### config.mk
export PLATFORM = ihp-sg13g2
export DESIGN_NAME = timer_controller
export DESIGN_NICKNAME = d
export VERILOG_FILES = /design/src/rtl/timer_controller.sv
export SDC_FILE = /design/constraint.sdc
export NUM_CORES = 1
export LEC_CHECK = 0
export ABC_CLOCK_PERIOD_IN_PS = 1600
export BUFFER_PORTS_ARGS = -buffer_cell sg13g2_buf_2
export CORE_MARGIN = 35
export CORE_UTILIZATION = 55
export CTS_CLUSTER_SIZE = 4
export DETAILED_ROUTE_END_ITERATION = 16
export HOLD_SLACK_MARGIN = 0.06
export PLACE_DENSITY = 0.79
export SLEW_MARGIN = 0
export SYNTH_ARGS = -nofsm -noshare
export SYNTH_HDL_FRONTEND = slang
export SYNTH_SLANG_ARGS = --single-unit
### constraint.sdc
create_clock -name CLK_1Hz -period 1.6 [get_ports CLK_1Hz]
set_clock_uncertainty 0.1 [all_clocks]
set_input_delay 0.24 -clock CLK_1Hz [delete_from_list [all_inputs] [get_ports CLK_1Hz]]
set_output_delay 0.24 -clock CLK_1Hz [all_outputs]
set_load 0.01 [all_outputs]
### src/rtl/timer_controller.sv
// Run/pause/done sequencer for the two-mode timer: owns the MSB/LSB count,
// latches mode and limit at start, and flags the terminal count.
module timer_controller #(
  parameter int unsigned MODE_A_LIMIT = 99,
  parameter int unsigned SEC_WRAP     = 59
) (
  input  logic       CLK_1Hz,
  input  logic       ResetN,
  input  logic       Start,
  input  logic       Pause,
  input  logic       Clear,
  input  logic       ModeSel,
  input  logic [2:0] TimeControl,
  output logic [7:0] MSB,
  output logic [7:0] LSB,
  output logic       ModeActive,
  output logic [2:0] LimitActive,
  output logic       Running,
  output logic       Stopped
);

  localparam int unsigned CW = 8;
  localparam int unsigned LW = 3;

  typedef enum logic [1:0] {IDLE, RUN, PAUSED, DONE} state_t;

  state_t          state, state_nxt;
  logic [CW-1:0]   msb_nxt, lsb_nxt, inc_msb, inc_lsb;
  logic            mode_nxt;
  logic [LW-1:0]   lim_nxt;
  logic [LW:0]     lim_plus1;
  logic            terminal;

  // One count step and the terminal test on the post-increment value
  always_comb begin
    lim_plus1 = (LW+1)'(LimitActive) + (LW+1)'(1);
    inc_msb   = MSB;
    inc_lsb   = LSB;
    terminal  = 1'b0;
    if (ModeActive) begin
      if (LSB == CW'(SEC_WRAP)) begin
        inc_lsb = '0;
        inc_msb = MSB + CW'(1);
      end else begin
        inc_lsb = LSB + CW'(1);
      end
      terminal = (inc_msb == CW'(lim_plus1)) && (inc_lsb == CW'(SEC_WRAP));
    end else begin
      inc_msb  = MSB + CW'(1);
      inc_lsb  = '0;
      terminal = (inc_msb == CW'(MODE_A_LIMIT));
    end
  end

  // Next state and next register values; Clear > Pause > Start
  always_comb begin
    state_nxt = state;
    msb_nxt   = MSB;
    lsb_nxt   = LSB;
    mode_nxt  = ModeActive;
    lim_nxt   = LimitActive;
    if (Clear) begin
      state_nxt = IDLE;
      msb_nxt   = '0;
      lsb_nxt   = '0;
    end else begin
      case (state)
        IDLE: begin
          msb_nxt = '0;
          lsb_nxt = '0;
          if (Start && !Pause) begin
            state_nxt = RUN;
            mode_nxt  = ModeSel;
            lim_nxt   = TimeControl;
          end
        end
        RUN: begin
          if (Pause) begin
            state_nxt = PAUSED;
          end else begin
            msb_nxt = inc_msb;
            lsb_nxt = inc_lsb;
            if (terminal) state_nxt = DONE;
          end
        end
        PAUSED: begin
          if (Start && !Pause) state_nxt = RUN;
        end
        DONE: begin
          state_nxt = DONE;
        end
        default: begin
          state_nxt = IDLE;
          msb_nxt   = '0;
          lsb_nxt   = '0;
        end
      endcase
    end
  end

  always_ff @(posedge CLK_1Hz) begin
    if (!ResetN) begin
      state       <= IDLE;
      MSB         <= '0;
      LSB         <= '0;
      ModeActive  <= 1'b0;
      LimitActive <= '0;
      Running     <= 1'b0;
      Stopped     <= 1'b0;
    end else begin
      state       <= state_nxt;
      MSB         <= msb_nxt;
      LSB         <= lsb_nxt;
      ModeActive  <= mode_nxt;
      LimitActive <= lim_nxt;
      Running     <= (state_nxt == RUN);
      Stopped     <= (state_nxt == DONE);
    end
  end

endmodule

# Yosys cells after proc, flatten, opt, wreduce, memory -nomap -nowiden
# Index checks and enable logic that the tools add are counted.
# Widths: inputs -> output; s select.
dict set report word_totals {
  reg_bits 24
  inputBits 9
  output_inout_bits 22
  word_cells 47
}
dict set report op_classes {
  add_sub_neg 3
  eq_ne 10
  n_mux 16
  bitwise_logic 2
  n_reduce_logical 9
}
# cell count
set op_table {}
lappend op_table {{$mux 8} 8}
lappend op_table {{$pmux 8 s2} 2}
lappend op_table {{$add 8x1->8 const B} 2}
lappend op_table {{$eq 8x6->1 const B} 2}
lappend op_table {{$eq 8x4->1} 1}
lappend op_table {{$eq 8x7->1 const B} 1}
lappend op_table {{$mux 2} 4}
lappend op_table {{$eq 2x2->1 const B} 3}
lappend op_table {{$pmux 2 s3} 1}
lappend op_table {{$add 3x1->4 const B} 1}
lappend op_table {{$eq 2x1->1 const B} 2}
lappend op_table {{$reduce_or 2->1} 2}
lappend op_table {{$reduce_and 3->1} 1}
lappend op_table {{$logic_and 1x1->1} 2}
lappend op_table {{$logic_not 2->1} 1}
lappend op_table {{$ne 2x2->1 const B} 1}
lappend op_table {{$not 1->1} 2}
lappend op_table {{$reduce_and 2->1} 1}
lappend op_table {{$reduce_bool 2->1} 1}
lappend op_table {{$logic_not 1->1} 1}
lappend op_table {{$mux 1} 1}

# Depth between registers and ports, before layout
# Gate-level depths: netlist of run 1.
dict set report depth {
  depth_word 11
  ltp_mapped 8
  ltp_nobuf 7
}

# Worst setup path after synthesis of run 1
# Ideal clock, no wire load.
dict set report synth_path {
  path_kind {reg2reg}
  startpoint {register LSB[6]}
  endpoint {register state[1]}
  setup_time_ns 0.125
  t_arrival_ns 1.216
  required_ns 1.375
  path_slack_ns 0.160
  stages_incl_launch_ff 8
  path_buffers 0
  period_less_slack_ns 1.440
  cell_sequence {dfrbpq_1 > nand2b_2 > nor4_2 > nor2_1 > nor4_2 > nand4_1 > o21ai_1 > nor2b_1}
}
dict set report synth_via {
  elab_chain_cells 10
  elab_cells_between_ends 14
  classes_between {add/sub (1); eq/ne (3); mux (9); reduce/logical (1)}
}
# element line
set synth_lines {}
lappend synth_lines {{from (decl)} 15} ;# output logic [7:0] LSB,
lappend synth_lines {{from (signal assigned)} 113} ;# LSB <= lsb_nxt;
lappend synth_lines {{$add 8x1->8 or $eq 8x6->1 (tied branches)} {45, 41}}
lappend synth_lines {{$mux 8} 41} ;# if (LSB == CW'(SEC_WRAP)) begin
lappend synth_lines {{$mux 8} 40} ;# if (ModeActive) begin
lappend synth_lines {{$eq 8x6->1 or $eq 8x4->1 (tied branches)} 47} ;# terminal = (inc_msb == CW'(lim_plus1)) && (inc_lsb == CW'(SEC_WRAP));
lappend synth_lines {{$logic_and 1x1->1 *} 47}
lappend synth_lines {{$mux 1 *} 40}
lappend synth_lines {{$mux 2 *} 83} ;# if (terminal) state_nxt = DONE;
lappend synth_lines {{$mux 2 *} 78} ;# if (Pause) begin
lappend synth_lines {{$pmux 2 s3 *} 67} ;# case (state)
lappend synth_lines {{$mux 2 *} 62} ;# if (Clear) begin
lappend synth_lines {{to (signal assigned)} 111} ;# state <= state_nxt;
lappend synth_lines {{to (decl)} 27} ;# state_t state, state_nxt;
# Every way passes the cells marked *; elsewhere a longest branch is shown, timed or not. The select of a mux whose other input is x is not followed.
# A chain may end at the register's enable or synchronous reset.

# Worst setup path after layout of run 1
dict set report layout_path {
  startpoint {register LSB[7]}
  endpoint {register MSB[7]}
}
dict set report layout_via {
  elab_chain_cells 6
}
# element line
set layout_lines {}
lappend layout_lines {{$eq 8x6->1} 41}
lappend layout_lines {{$mux 8} 41}
lappend layout_lines {{$mux 8 (2 in series)} 40}
lappend layout_lines {{$mux 8} 78}
lappend layout_lines {{$pmux 8 s2} 67}
lappend layout_lines {{to (signal assigned)} 112} ;# MSB <= msb_nxt;
lappend layout_lines {{to (decl)} 14} ;# output logic [7:0] MSB,
# No other way between the ends. The select of a mux whose other input is x is not followed.

==> results of run 1 <==
[cell usage after synthesis (4+ instances only)]
| library cell | instances | share of area |
|---|---|---|
| a21oi_1 | 26 | 0.077 |
| dfrbpq_1 | 24 | 0.39 |
| o21ai_1 | 24 | 0.071 |
| nor2_1 | 19 | 0.045 |
| nand3_1 | 14 | 0.042 |
| nand2_1 | 13 | 0.031 |
| and2_1 | 11 | 0.033 |
| inv_1 | 9 | 0.016 |
| nor3_1 | 9 | 0.027 |
| buf_1 | 8 | 0.019 |
| nor2b_1 | 7 | 0.021 |
| a22oi_1 | 5 | 0.018 |
| nand2b_1 | 5 | 0.015 |
| nand4_1 | 5 | 0.018 |
| nor4_1 | 5 | 0.018 |
| a21o_1 | 4 | 0.017 |
| nand3b_1 | 4 | 0.017 |
[placed cells by master (no fill, tap or decap), drive strengths merged, types with 4 or more instances in the layout]
cell type,n
tiehi,24
mux2,4
buf,63
a22oi,5
nor2,20
and2,11
nand3,14
a21o,4
a21oi,26
o21ai,24
nor4,7
nand2,14
dfrbpq,24
nor2b,7
nand3b,4
nor3,9
nand2b,7
inv,9
nand4,5
[logic make-up (layout without fill, tap and decap cells)]
kind of cell / Yosys count / count (layout) / share of synthesized area
other: 1 / 24 / 0.00238
flip-flops: 24 / 24 / 0.386
AND/OR/NAND/NOR: 109 / 109 / 0.342
XOR/XNOR: 2 / 2 / 0.00953
AO/OA/AOI/OAI: 59 / 59 / 0.183
multiplexers: 4 / 4 / 0.0244
buffers and inverters: 21 / 72 / 0.0518
[report_power, final]
| part | switching, mW | internal (mW) |
|---|---|---|
| Combinational | 0.0345 | 0.0211 |
| Clock | 0.130 | 0.115 |
| Sequential | 0.00397 | 0.815 |
| Total | 0.169 | 0.952 |
[worst max-delay path: cells and delay by family (launching register included)]
family	cells	cell delay (ns)
AOI/OAI and AO/OA	1	0.10
and+or+nand+nor	5	0.95
DFF	1	0.20
[per-stage QoR]
stage                     instance area, µm²  setup WS [ns]  instances  total power [mW]
after global routing                    3680        0.00633        294              1.15
after floorplan                         3210          0.160        243             0.863
after detailed placement                3570         0.0504        287             0.884
after CTS                               3640         0.0382        292              1.13
final                                   3680          0.107        294              1.12
after global placement                  3570         0.0943        287             0.883
[registers in the layout (all words and copies together) (netlist names)]
signal / flops
LSB: 8
Stopped: 1
LimitActive: 3
ModeActive: 1
MSB: 8
Running: 1
state: 2
[final cells by class]
cell class	count	area share
Clock buffer	5	0.0197
Inverter	9	0.0133
Multi-Input combinational cell	174	0.465
Sequential cell	24	0.321
Tie cell	24	0.0474
Timing Repair Buffer	58	0.134
[timing repair]
item                                   in CTS  in global routing
endpoints found under the hold margin       0                  0
resized for setup                           0                  4
setup endpoints to repair                   0                  3
setup buffers                               0                  2
[worst max path at each step]
stage / start / endpoint / slack, ns / cells past startpoint
6_report: LSB[7]$_SDFFE_PP0P_ / MSB[7]$_SDFFE_PP0P_ / 0.11 / 6
5_1_grt: MSB[0]$_SDFFE_PP0P_ / state[1]$_SDFF_PN0_ / 0.006 / 7
4_1_cts: LSB[7]$_SDFFE_PP0P_ / state[1]$_SDFF_PN0_ / 0.04 / 7
3_5_place_dp: LSB[7]$_SDFFE_PP0P_ / state[1]$_SDFF_PN0_ / 0.05 / 7
3_3_place_gp: LSB[7]$_SDFFE_PP0P_ / state[1]$_SDFF_PN0_ / 0.09 / 7
2_1_floorplan: LSB[6]$_SDFFE_PP0P_ / state[1]$_SDFF_PN0_ / 0.16 / 7
[per-layer routing]
| metal | up-vias | share of wire | global-route usage |
|---|---|---|---|
| Metal1 | 919 | - | - |
| Metal2 | 783 | 0.54 | 0.120 |
| Metal3 | 52 | 0.41 | 0.0660 |
| Metal5 | - | 0 | 0 |
| Metal4 | 0 | 0.051 | 0 |
==> run_results.csv, run 1 <==
group,metric,value,unit
setup_path,critPathMaxFanout,8,
setup_path,critPathArrivalTime,1.44,ns
status,status,"finished, final reports clean",
flow_run,drv_cap,0,
sta,fmax,670,MHz
floorplanning,die_area,20900,µm²
routing,viasPerCell,5.97,
sta,period_needed,1.49,ns
setup_path,r2r-start,"LSB[7]$_SDFFE_PP0P_",
sta,rsz0062_at_grt,"no",
layout,area_growth,20.7,%
routing,wl_per_cell,23.6,µm
yosys,synth_warnings,1,
setup_path,ff2ff_setup_slack,0.11,ns
floorplanning,die_y,144,µm
layout,n_antenna_cell,0,
sta,setup_viol,0,
routing,antenna_left,0,
routing,vias,1754,
yosys,syn_area,3050,µm²
min_path,min_to,"LimitActive[1]$_SDFFE_PN0P_",
routing,routed_wirelength,6.95,mm
sta,fin_setup_tns,0,ns
global_routing,grt_pass1_wl,11.2,mm
min_path,holdPathStages,2,
yosys,synth_top_flop_cell,"dfrbpq_1",
floorplanning,start_util,0.606,
clock_tree,h-tree-depth,2,
routing,wl_metal2,3.77,mm
setup_path,path_cells,"nand2b_2 -> or4_2 -> and2_1 -> nor2_2 -> a21oi_1 -> nor3_1",
layout,num-nets-final,305,
clock_tree,cts_made_buffers,5,
yosys,syn_inst,220,
placement,dp_hpwl,5.67,mm
clock_tree,cts_root_buf,"buf_4",
layout,multi_input_area,1710,µm²
clock_tree,clock_sink_count,24,
setup_path,cp_slowest_cell,"or4_2",
yosys,ys_seq_elements,24,
sta,drv_fanout,0,
layout,final_util,0.731,
floorplanning,die_w,144,µm
global_routing,globalRouteOverflowTotal,0,
setup_path,path_class,"reg -> reg",
setup_path,cp-start-kind,"flip-flop",
clock_tree,cts_buffer_depth,2,
global_routing,grt_usage,0.0451,
routing,firstDrtPassIters,4,
clock_tree,cts.reportedPaths.clkPinSlew,0.05,ns
layout,fillers,261,
floorplanning,rows,18,
setup_path,end_kind,"flip-flop",
setup_path,r2r_cells,6,
placement,gp_congestion,0.487,
sta,worst_pin_slew,0.272,ns
routing,drt-initial-drc-count,132,
yosys,avgSynthCellArea,13.8,µm²
min_path,hp-class,"in -> reg",
routing,drc_errors,0,
layout,regArea,1180,µm²
min_path,min_from,"ResetN",
setup_path,worst_path_largest_cell_delay,0.33,ns
global_routing,grt_pass1_vias,1741,
clock_tree,postCtsHoldBufs,0,
pwr,p_leak,98.5,nW
setup_path,reg2reg_to,"MSB[7]$_SDFFE_PP0P_",
floorplanning,nWellTaps,0,
routing,metal3WireLength,2.83,mm
sta,hold_viol,0,
pwr,vdd_drop_max,0.00255,V
yosys,yosysSeqAreaShare,0.386,
sta,worst_slew_margin_rel,0.891,
clock_tree,tritoncts,"built",
global_routing,grt_max_degree,9,
layout,drive_gt1_frac,0.167,
setup_path,cp.required,1.55,ns
sta,fin_hold_ws,0.123,ns
placement,place.port_buffers,30,
sta,slew_viol_final,0,
routing,routed-wl-metal4,351,µm
floorplanning,ioPinCount,31,
yosys,ys_types,33,
pwr,power.density,305,nW/µm²
global_routing,antenna_found_initial,0,
floorplanning,core,5030,µm²
sta,period_share,0.933,
clock_tree,clock_latency,0.19,ns
Note: power is estimated with default switching activity, not from simulation.
==> run 2: changes to the inputs <==
--- a/config.mk
+++ b/config.mk
@@ -13,6 +13,7 @@
 export DETAILED_ROUTE_END_ITERATION = 16
 export HOLD_SLACK_MARGIN = 0.06
 export PLACE_DENSITY = 0.79
+export REMOVE_ABC_BUFFERS = 1
 export SLEW_MARGIN = 0
 export SYNTH_ARGS = -nofsm -noshare
 export SYNTH_HDL_FRONTEND = slang
==> run_results.csv, run 2 (synthesized netlist as in run 1, its figures left out) <==
group,metric,value,unit
sta,slew_viol_final,0,
min_path,hp-class,"in -> reg",
routing,wl_metal2,3.48,mm
sta,period_needed,1.49,ns
setup_path,path_class,"reg -> reg",
min_path,holdPathStages,2,
setup_path,cp_slowest_cell,"dfrbpq_1",
routing,firstDrtPassIters,4,
sta,rsz0062_at_grt,"no",
layout,reg.largest.list,"LSB: 8 flops, MSB: 8 flops, LimitActive: 3 flops",
layout,n_antenna_cell,0,
setup_path,worst_path_largest_cell_delay,0.24,ns
layout,area_growth,20.3,%
setup_path,ff2ff_setup_slack,0.11,ns
setup_path,reg2reg_to,"state[1]$_SDFF_PN0_",
setup_path,crit_top_cell,"nor4_2",
floorplanning,die_w,144,µm
floorplanning,rows,18,
setup_path,cpLargestDelayFamily,"simple AND/OR/NAND/NOR gates",
sta,setup_ws,0.113,ns
global_routing,globalRouteOverflowTotal,0,
routing,vias,1743,
clock_tree,postCtsHoldBufs,0,
placement,pre_cts_ws,-0.0114,ns
setup_path,r2r-start,"LSB[3]$_SDFFE_PP0P_",
floorplanning,start_util,0.606,
sta,worst_pin_slew,0.274,ns
placement,dp_hpwl,5.39,mm
clock_tree,h-tree-depth,2,
routing,drc_errors,0,
global_routing,grt_pass1_vias,1726,
routing,routed-wl-metal4,211,µm
setup_path,path_cells,"nand2b_1 -> nor4_2 -> buf_8 -> nor2_1 -> nor4_2 -> nand4_1 -> o21ai_1 -> nor2b_1",
floorplanning,die_area,20900,µm²
min_path,min_to,"LimitActive[1]$_SDFFE_PN0P_",
clock_tree,clock_latency,0.19,ns
min_path,min_from,"ResetN",
setup_path,critPathArrivalTime,1.45,ns
routing,antenna_left,0,
floorplanning,core,5030,µm²
routing,drt-initial-drc-count,104,
layout,drive_gt1_frac,0.182,
sta,fin_hold_ws,0.120,ns
clock_tree,cts_made_buffers,5,
flow_run,drv_cap,0,
clock_tree,cts_root_buf,"buf_4",
placement,gp_congestion,0.498,
clock_tree,tritoncts,"built",
floorplanning,ioPinCount,31,
clock_tree,cts.reportedPaths.clkPinSlew,0.04,ns
global_routing,grt_usage,0.0432,
sta,period_share,0.930,
sta,worst_slew_margin_rel,0.891,
global_routing,antenna_found_initial,0,
sta,setup_viol,0,
setup_path,cp.required,1.56,ns
sta,fmax,672,MHz
pwr,vdd_drop_max,0.00433,V
setup_path,critPathMaxFanout,8,
global_routing,grt_max_degree,9,
sta,hold_viol,0,
layout,final_area,3660,µm²
routing,wl_per_cell,23.3,µm
layout,mostFrequentLayoutCells,"buf_2 (32), a21oi_1 (26), tiehi (24), o21ai_1 (24), buf_1 (22)",
pwr,p_leak,96.5,nW
routing,metal3WireLength,3.06,mm
setup_path,cp-start-kind,"flip-flop",
sta,drv_fanout,0,
floorplanning,die_y,144,µm
routing,routed_wirelength,6.79,mm
pwr,power.density,304,nW/µm²
setup_path,end_kind,"flip-flop",
clock_tree,clock_sink_count,24,
layout,fillers,264,
status,status,"finished, final reports clean",
placement,dpl_cell_area,3530,µm²
floorplanning,nWellTaps,0,
layout,mostFrequentLayoutCell,"buf_2",
setup_path,r2r_cells,8,
global_routing,grt_pass1_wl,10.6,mm
layout,num-nets-final,302,
setup_path,path_buf_inv,1,
routing,viasPerCell,5.99,
clock_tree,cts_buffer_depth,2,
placement,place.port_buffers,30,
==> run 2: stage by stage <==
| step | instances | TNS, ns | util | total power [mW] |
|---|---|---|---|---|
| floorplan | 231 | 0 | - | 0.860 |
| global placement | 282 | 0 | 0.702 | 0.883 |
| detailed placement | 282 | -0.0114 | 0.702 | 0.883 |
| CTS | 288 | 0 | 0.721 | 1.12 |
| global route | 291 | 0 | 0.728 | 1.15 |
| finish | 291 | 0 | 0.728 | 1.12 |
==> run 2: layout make-up <==
type | count | area [µm²] | share of cell area
Sequential cell | 24 | 1180 | 0.323
Multi-Input combinational cell | 174 | 1710 | 0.467
Inverter | 9 | 49.0 | 0.0134
Tie cell | 24 | 174 | 0.0475
Clock buffer | 5 | 72.6 | 0.0198
Timing Repair Buffer | 55 | 474 | 0.129
==> run 2: metal layers <==
| metal | track usage | vias to the layer above | share of wire |
|---|---|---|---|
| Metal5 | 0 | - | 0.0047 |
| Metal4 | 0 | 3 | 0.031 |
| Metal3 | 0.0706 | 47 | 0.45 |
| Metal2 | 0.106 | 778 | 0.51 |
| Metal1 | - | 915 | - |
==> run 2: how the worst max path moves through the flow <==
stage / from / end / cells after the start
6_report: LSB[3]$_SDFFE_PP0P_ / state[1]$_SDFF_PN0_ / 8
4_1_cts: MSB[2]$_SDFFE_PP0P_ / state[1]$_SDFF_PN0_ / 7
2_1_floorplan: LSB[6]$_SDFFE_PP0P_ / state[1]$_SDFF_PN0_ / 7
3_3_place_gp: LSB[5]$_SDFFE_PP0P_ / state[1]$_SDFF_PN0_ / 7
3_5_place_dp: LSB[0]$_SDFFE_PP0P_ / state[1]$_SDFF_PN0_ / 7
5_1_grt: MSB[5]$_SDFFE_PP0P_ / state[1]$_SDFF_PN0_ / 7
==> run 2: power by group <==
part	switching (mW)	internal (mW)	total, mW
Combinational	0.0332	0.0209	0.0542
Sequential	0.00472	0.816	0.821
Clock	0.125	0.115	0.240
==> run 2: worst register-to-register path: stages (launching register included) <==
cell      delay (ns)
dfrbpq_1        0.24
nand2b_1        0.13
nor4_2          0.15
buf_8           0.13
nor2_1          0.05
nor4_2          0.13
nand4_1         0.13
o21ai_1         0.17
nor2b_1         0.13
==> run 2: timing repair <==
item,in CTS,in global routing
endpoints found under the setup margin,2,3
resized for setup,0,7
setup buffers,1,3
pin swaps,1,5
==> run 3: changes to the inputs <==
--- a/config.mk
+++ b/config.mk
@@ -7,14 +7,12 @@
 export LEC_CHECK = 0
 export ABC_CLOCK_PERIOD_IN_PS = 1600
 export BUFFER_PORTS_ARGS = -buffer_cell sg13g2_buf_2
-export CORE_MARGIN = 35
 export CORE_UTILIZATION = 55
 export CTS_CLUSTER_SIZE = 4
 export DETAILED_ROUTE_END_ITERATION = 16
 export HOLD_SLACK_MARGIN = 0.06
 export PLACE_DENSITY = 0.79
 export REMOVE_ABC_BUFFERS = 1
-export SLEW_MARGIN = 0
 export SYNTH_ARGS = -nofsm -noshare
 export SYNTH_HDL_FRONTEND = slang
 export SYNTH_SLANG_ARGS = --single-unit
==> run_results.csv, run 3 (synthesized netlist as in run 1, its figures left out) <==
group,metric,value,unit
status,status,"finished, final reports clean",
placement,gp_congestion,0.478,
global_routing,metal3_usage,0.115,
sta,fmax,683,MHz
global_routing,grt_pass1_wl,10.2,mm
floorplanning,core,5310,µm²
layout,reg.largest.list,"LSB: 8 flops, MSB: 8 flops, LimitActive: 3 flops",
floorplanning,die_w,109,µm
global_routing,grtUsagemetal4,0.00282,
global_routing,top_usage_layer,"Metal2",
layout,final_area,3710,µm²
placement,dpl_cell_area,3550,µm²
setup_path,cp.required,1.58,ns
pwr,power.density,301,nW/µm²
global_routing,grt_usage,0.0747,
pwr,p_sw,163,µW
setup_path,path_class,"reg -> reg",
sta,slew_viol_final,0,
sta,rsz0062_at_grt,"no",
routing,antenna_left,0,
layout,mostFrequentLayoutCells,"buf_2 (31), buf_1 (29), a21oi_1 (26), tiehi (24), o21ai_1 (24)",
setup_path,r2r_cells,7,
layout,multi_input_area,1720,µm²
min_path,hp-class,"in -> reg",
setup_path,reg2reg_to,"MSB[3]$_SDFFE_PP0P_",
layout,num-nets-final,308,
pwr,seq_power_share,0.736,
floorplanning,rows,19,
pwr,clockPowerShare,0.215,
layout,mostFrequentLayoutCell,"buf_2",
floorplanning,die_y,109,µm
sta,drv_fanout,0,
clock_tree,postCtsHoldBufs,0,
flow_run,drv_cap,0,
routing,routed_wirelength,6.20,mm
sta,period_share,0.915,
floorplanning,nWellTaps,0,
layout,area_growth,21.7,%
global_routing,grt_pass1_vias,1749,
pwr,p_leak,109,nW
setup_path,crit_start,"LSB[7]$_SDFFE_PP0P_",
sta,fin_hold_ws,0.118,ns
min_path,min_from,"ResetN",
layout,final_util,0.699,
pwr,vdd_drop_max,0.00563,V
routing,vias,1736,
routing,wl_per_cell,20.9,µm
min_path,holdPathStages,2,
pwr,sw_frac_of_total,0.146,
global_routing,globalRouteOverflowTotal,0,
setup_path,critPathArrivalTime,1.44,ns
clock_tree,clock_sink_count,24,
pwr,intPower,952,µW
routing,viasPerCell,5.85,
layout,drive_gt1_frac,0.172,
global_routing,grt_max_degree,9,
placement,dp_hpwl,4.84,mm
sta,worst_pin_slew,0.309,ns
clock_tree,h-tree-depth,2,
placement,place.port_buffers,30,
clock_tree,clock_latency,0.19,ns
setup_path,r2r-start,"LSB[7]$_SDFFE_PP0P_",
sta,worst_slew_margin_rel,0.877,
sta,setup_viol,0,
clock_tree,cts_made_buffers,5,
clock_tree,cts_root_buf,"buf_4",
layout,regArea,1180,µm²
floorplanning,start_util,0.574,
setup_path,end_kind,"flip-flop",
setup_path,cp-start-kind,"flip-flop",
layout,n_antenna_cell,0,
global_routing,gr-usage-metal2,0.192,
clock_tree,cts.reportedPaths.clkPinSlew,0.05,ns
routing,firstDrtPassIters,4,
global_routing,antenna_found_initial,0,
layout,fillers,302,
clock_tree,cts_buffer_depth,2,
routing,drc_errors,0,
floorplanning,die_area,12000,µm²
setup_path,critPathMaxFanout,8,
pwr,combPwrFrac,0.048,
sta,fin_setup_tns,0,ns
pwr,p_total,1.11,mW
min_path,min_to,"LimitActive[1]$_SDFFE_PN0P_",
sta,hold_viol,0,
floorplanning,ioPinCount,31,
sta,period_needed,1.46,ns
clock_tree,tritoncts,"built",
routing,drt-initial-drc-count,120,
setup_path,ff2ff_setup_slack,0.14,ns
==> run 3: worst max-delay path by stage <==
stage,cells past startpoint,slack (ns),endpoint
floorplan,7,0.15,state[1]$_SDFF_PN0_
global placement,7,0.05,state[1]$_SDFF_PN0_
detailed placement,7,-0.03,state[1]$_SDFF_PN0_
CTS,7,0.08,state[1]$_SDFF_PN0_
global route,8,0.005,state[1]$_SDFF_PN0_
finish,7,0.14,MSB[3]$_SDFFE_PP0P_
==> run 3: stage by stage <==
stage | std cells | setup slack, ns
floorplan | 231 | 0.148
global placement | 285 | 0.0548
detailed placement | 285 | -0.0262
CTS | 291 | 0.0780
global route | 297 | 0.00501
finish | 297 | 0.136
==> run 3: power groups by stage <==
| stage | Sequential, mW | Clock [mW] | Combinational (mW) |
|---|---|---|---|
| floorplan | 0.831 | 0 | 0.0289 |
| finish | 0.821 | 0.240 | 0.0541 |
| global placement | 0.831 | 0 | 0.0519 |
| global route | 0.820 | 0.271 | 0.0617 |
| CTS | 0.820 | 0.249 | 0.0525 |
| detailed placement | 0.831 | 0 | 0.0523 |
==> run 3: cell type report <==
type | count | share of cell area
repair buffers | 61 | 0.139
clock buffers | 5 | 0.0196
flip-flops and latches | 24 | 0.318
multi-input cells | 174 | 0.463
tie cells | 24 | 0.0470
inverters | 9 | 0.0132
==> run 3: what timing repair did <==
action	CTS	global route
pin swaps	1	6
resized for setup	0	6
setup buffers	1	6
endpoints found under the setup margin	2	3
==> run 3: critical path, cell delays in order, from the launching register on <==
cell      delay, ns
dfrbpq_1       0.21
nand2b_2       0.15
or4_2          0.33
nand2_1        0.17
and3_1         0.17
o21ai_1        0.06
a22oi_1        0.11
nor2_1         0.05
==> run 3: layer usage <==
metal,part of all wire,wire length (µm),vias to the layer above
Metal3,0.44,2710,50
Metal4,0.055,339,0
Metal2,0.51,3150,756
Metal5,0,0,-
Metal1,-,-,930
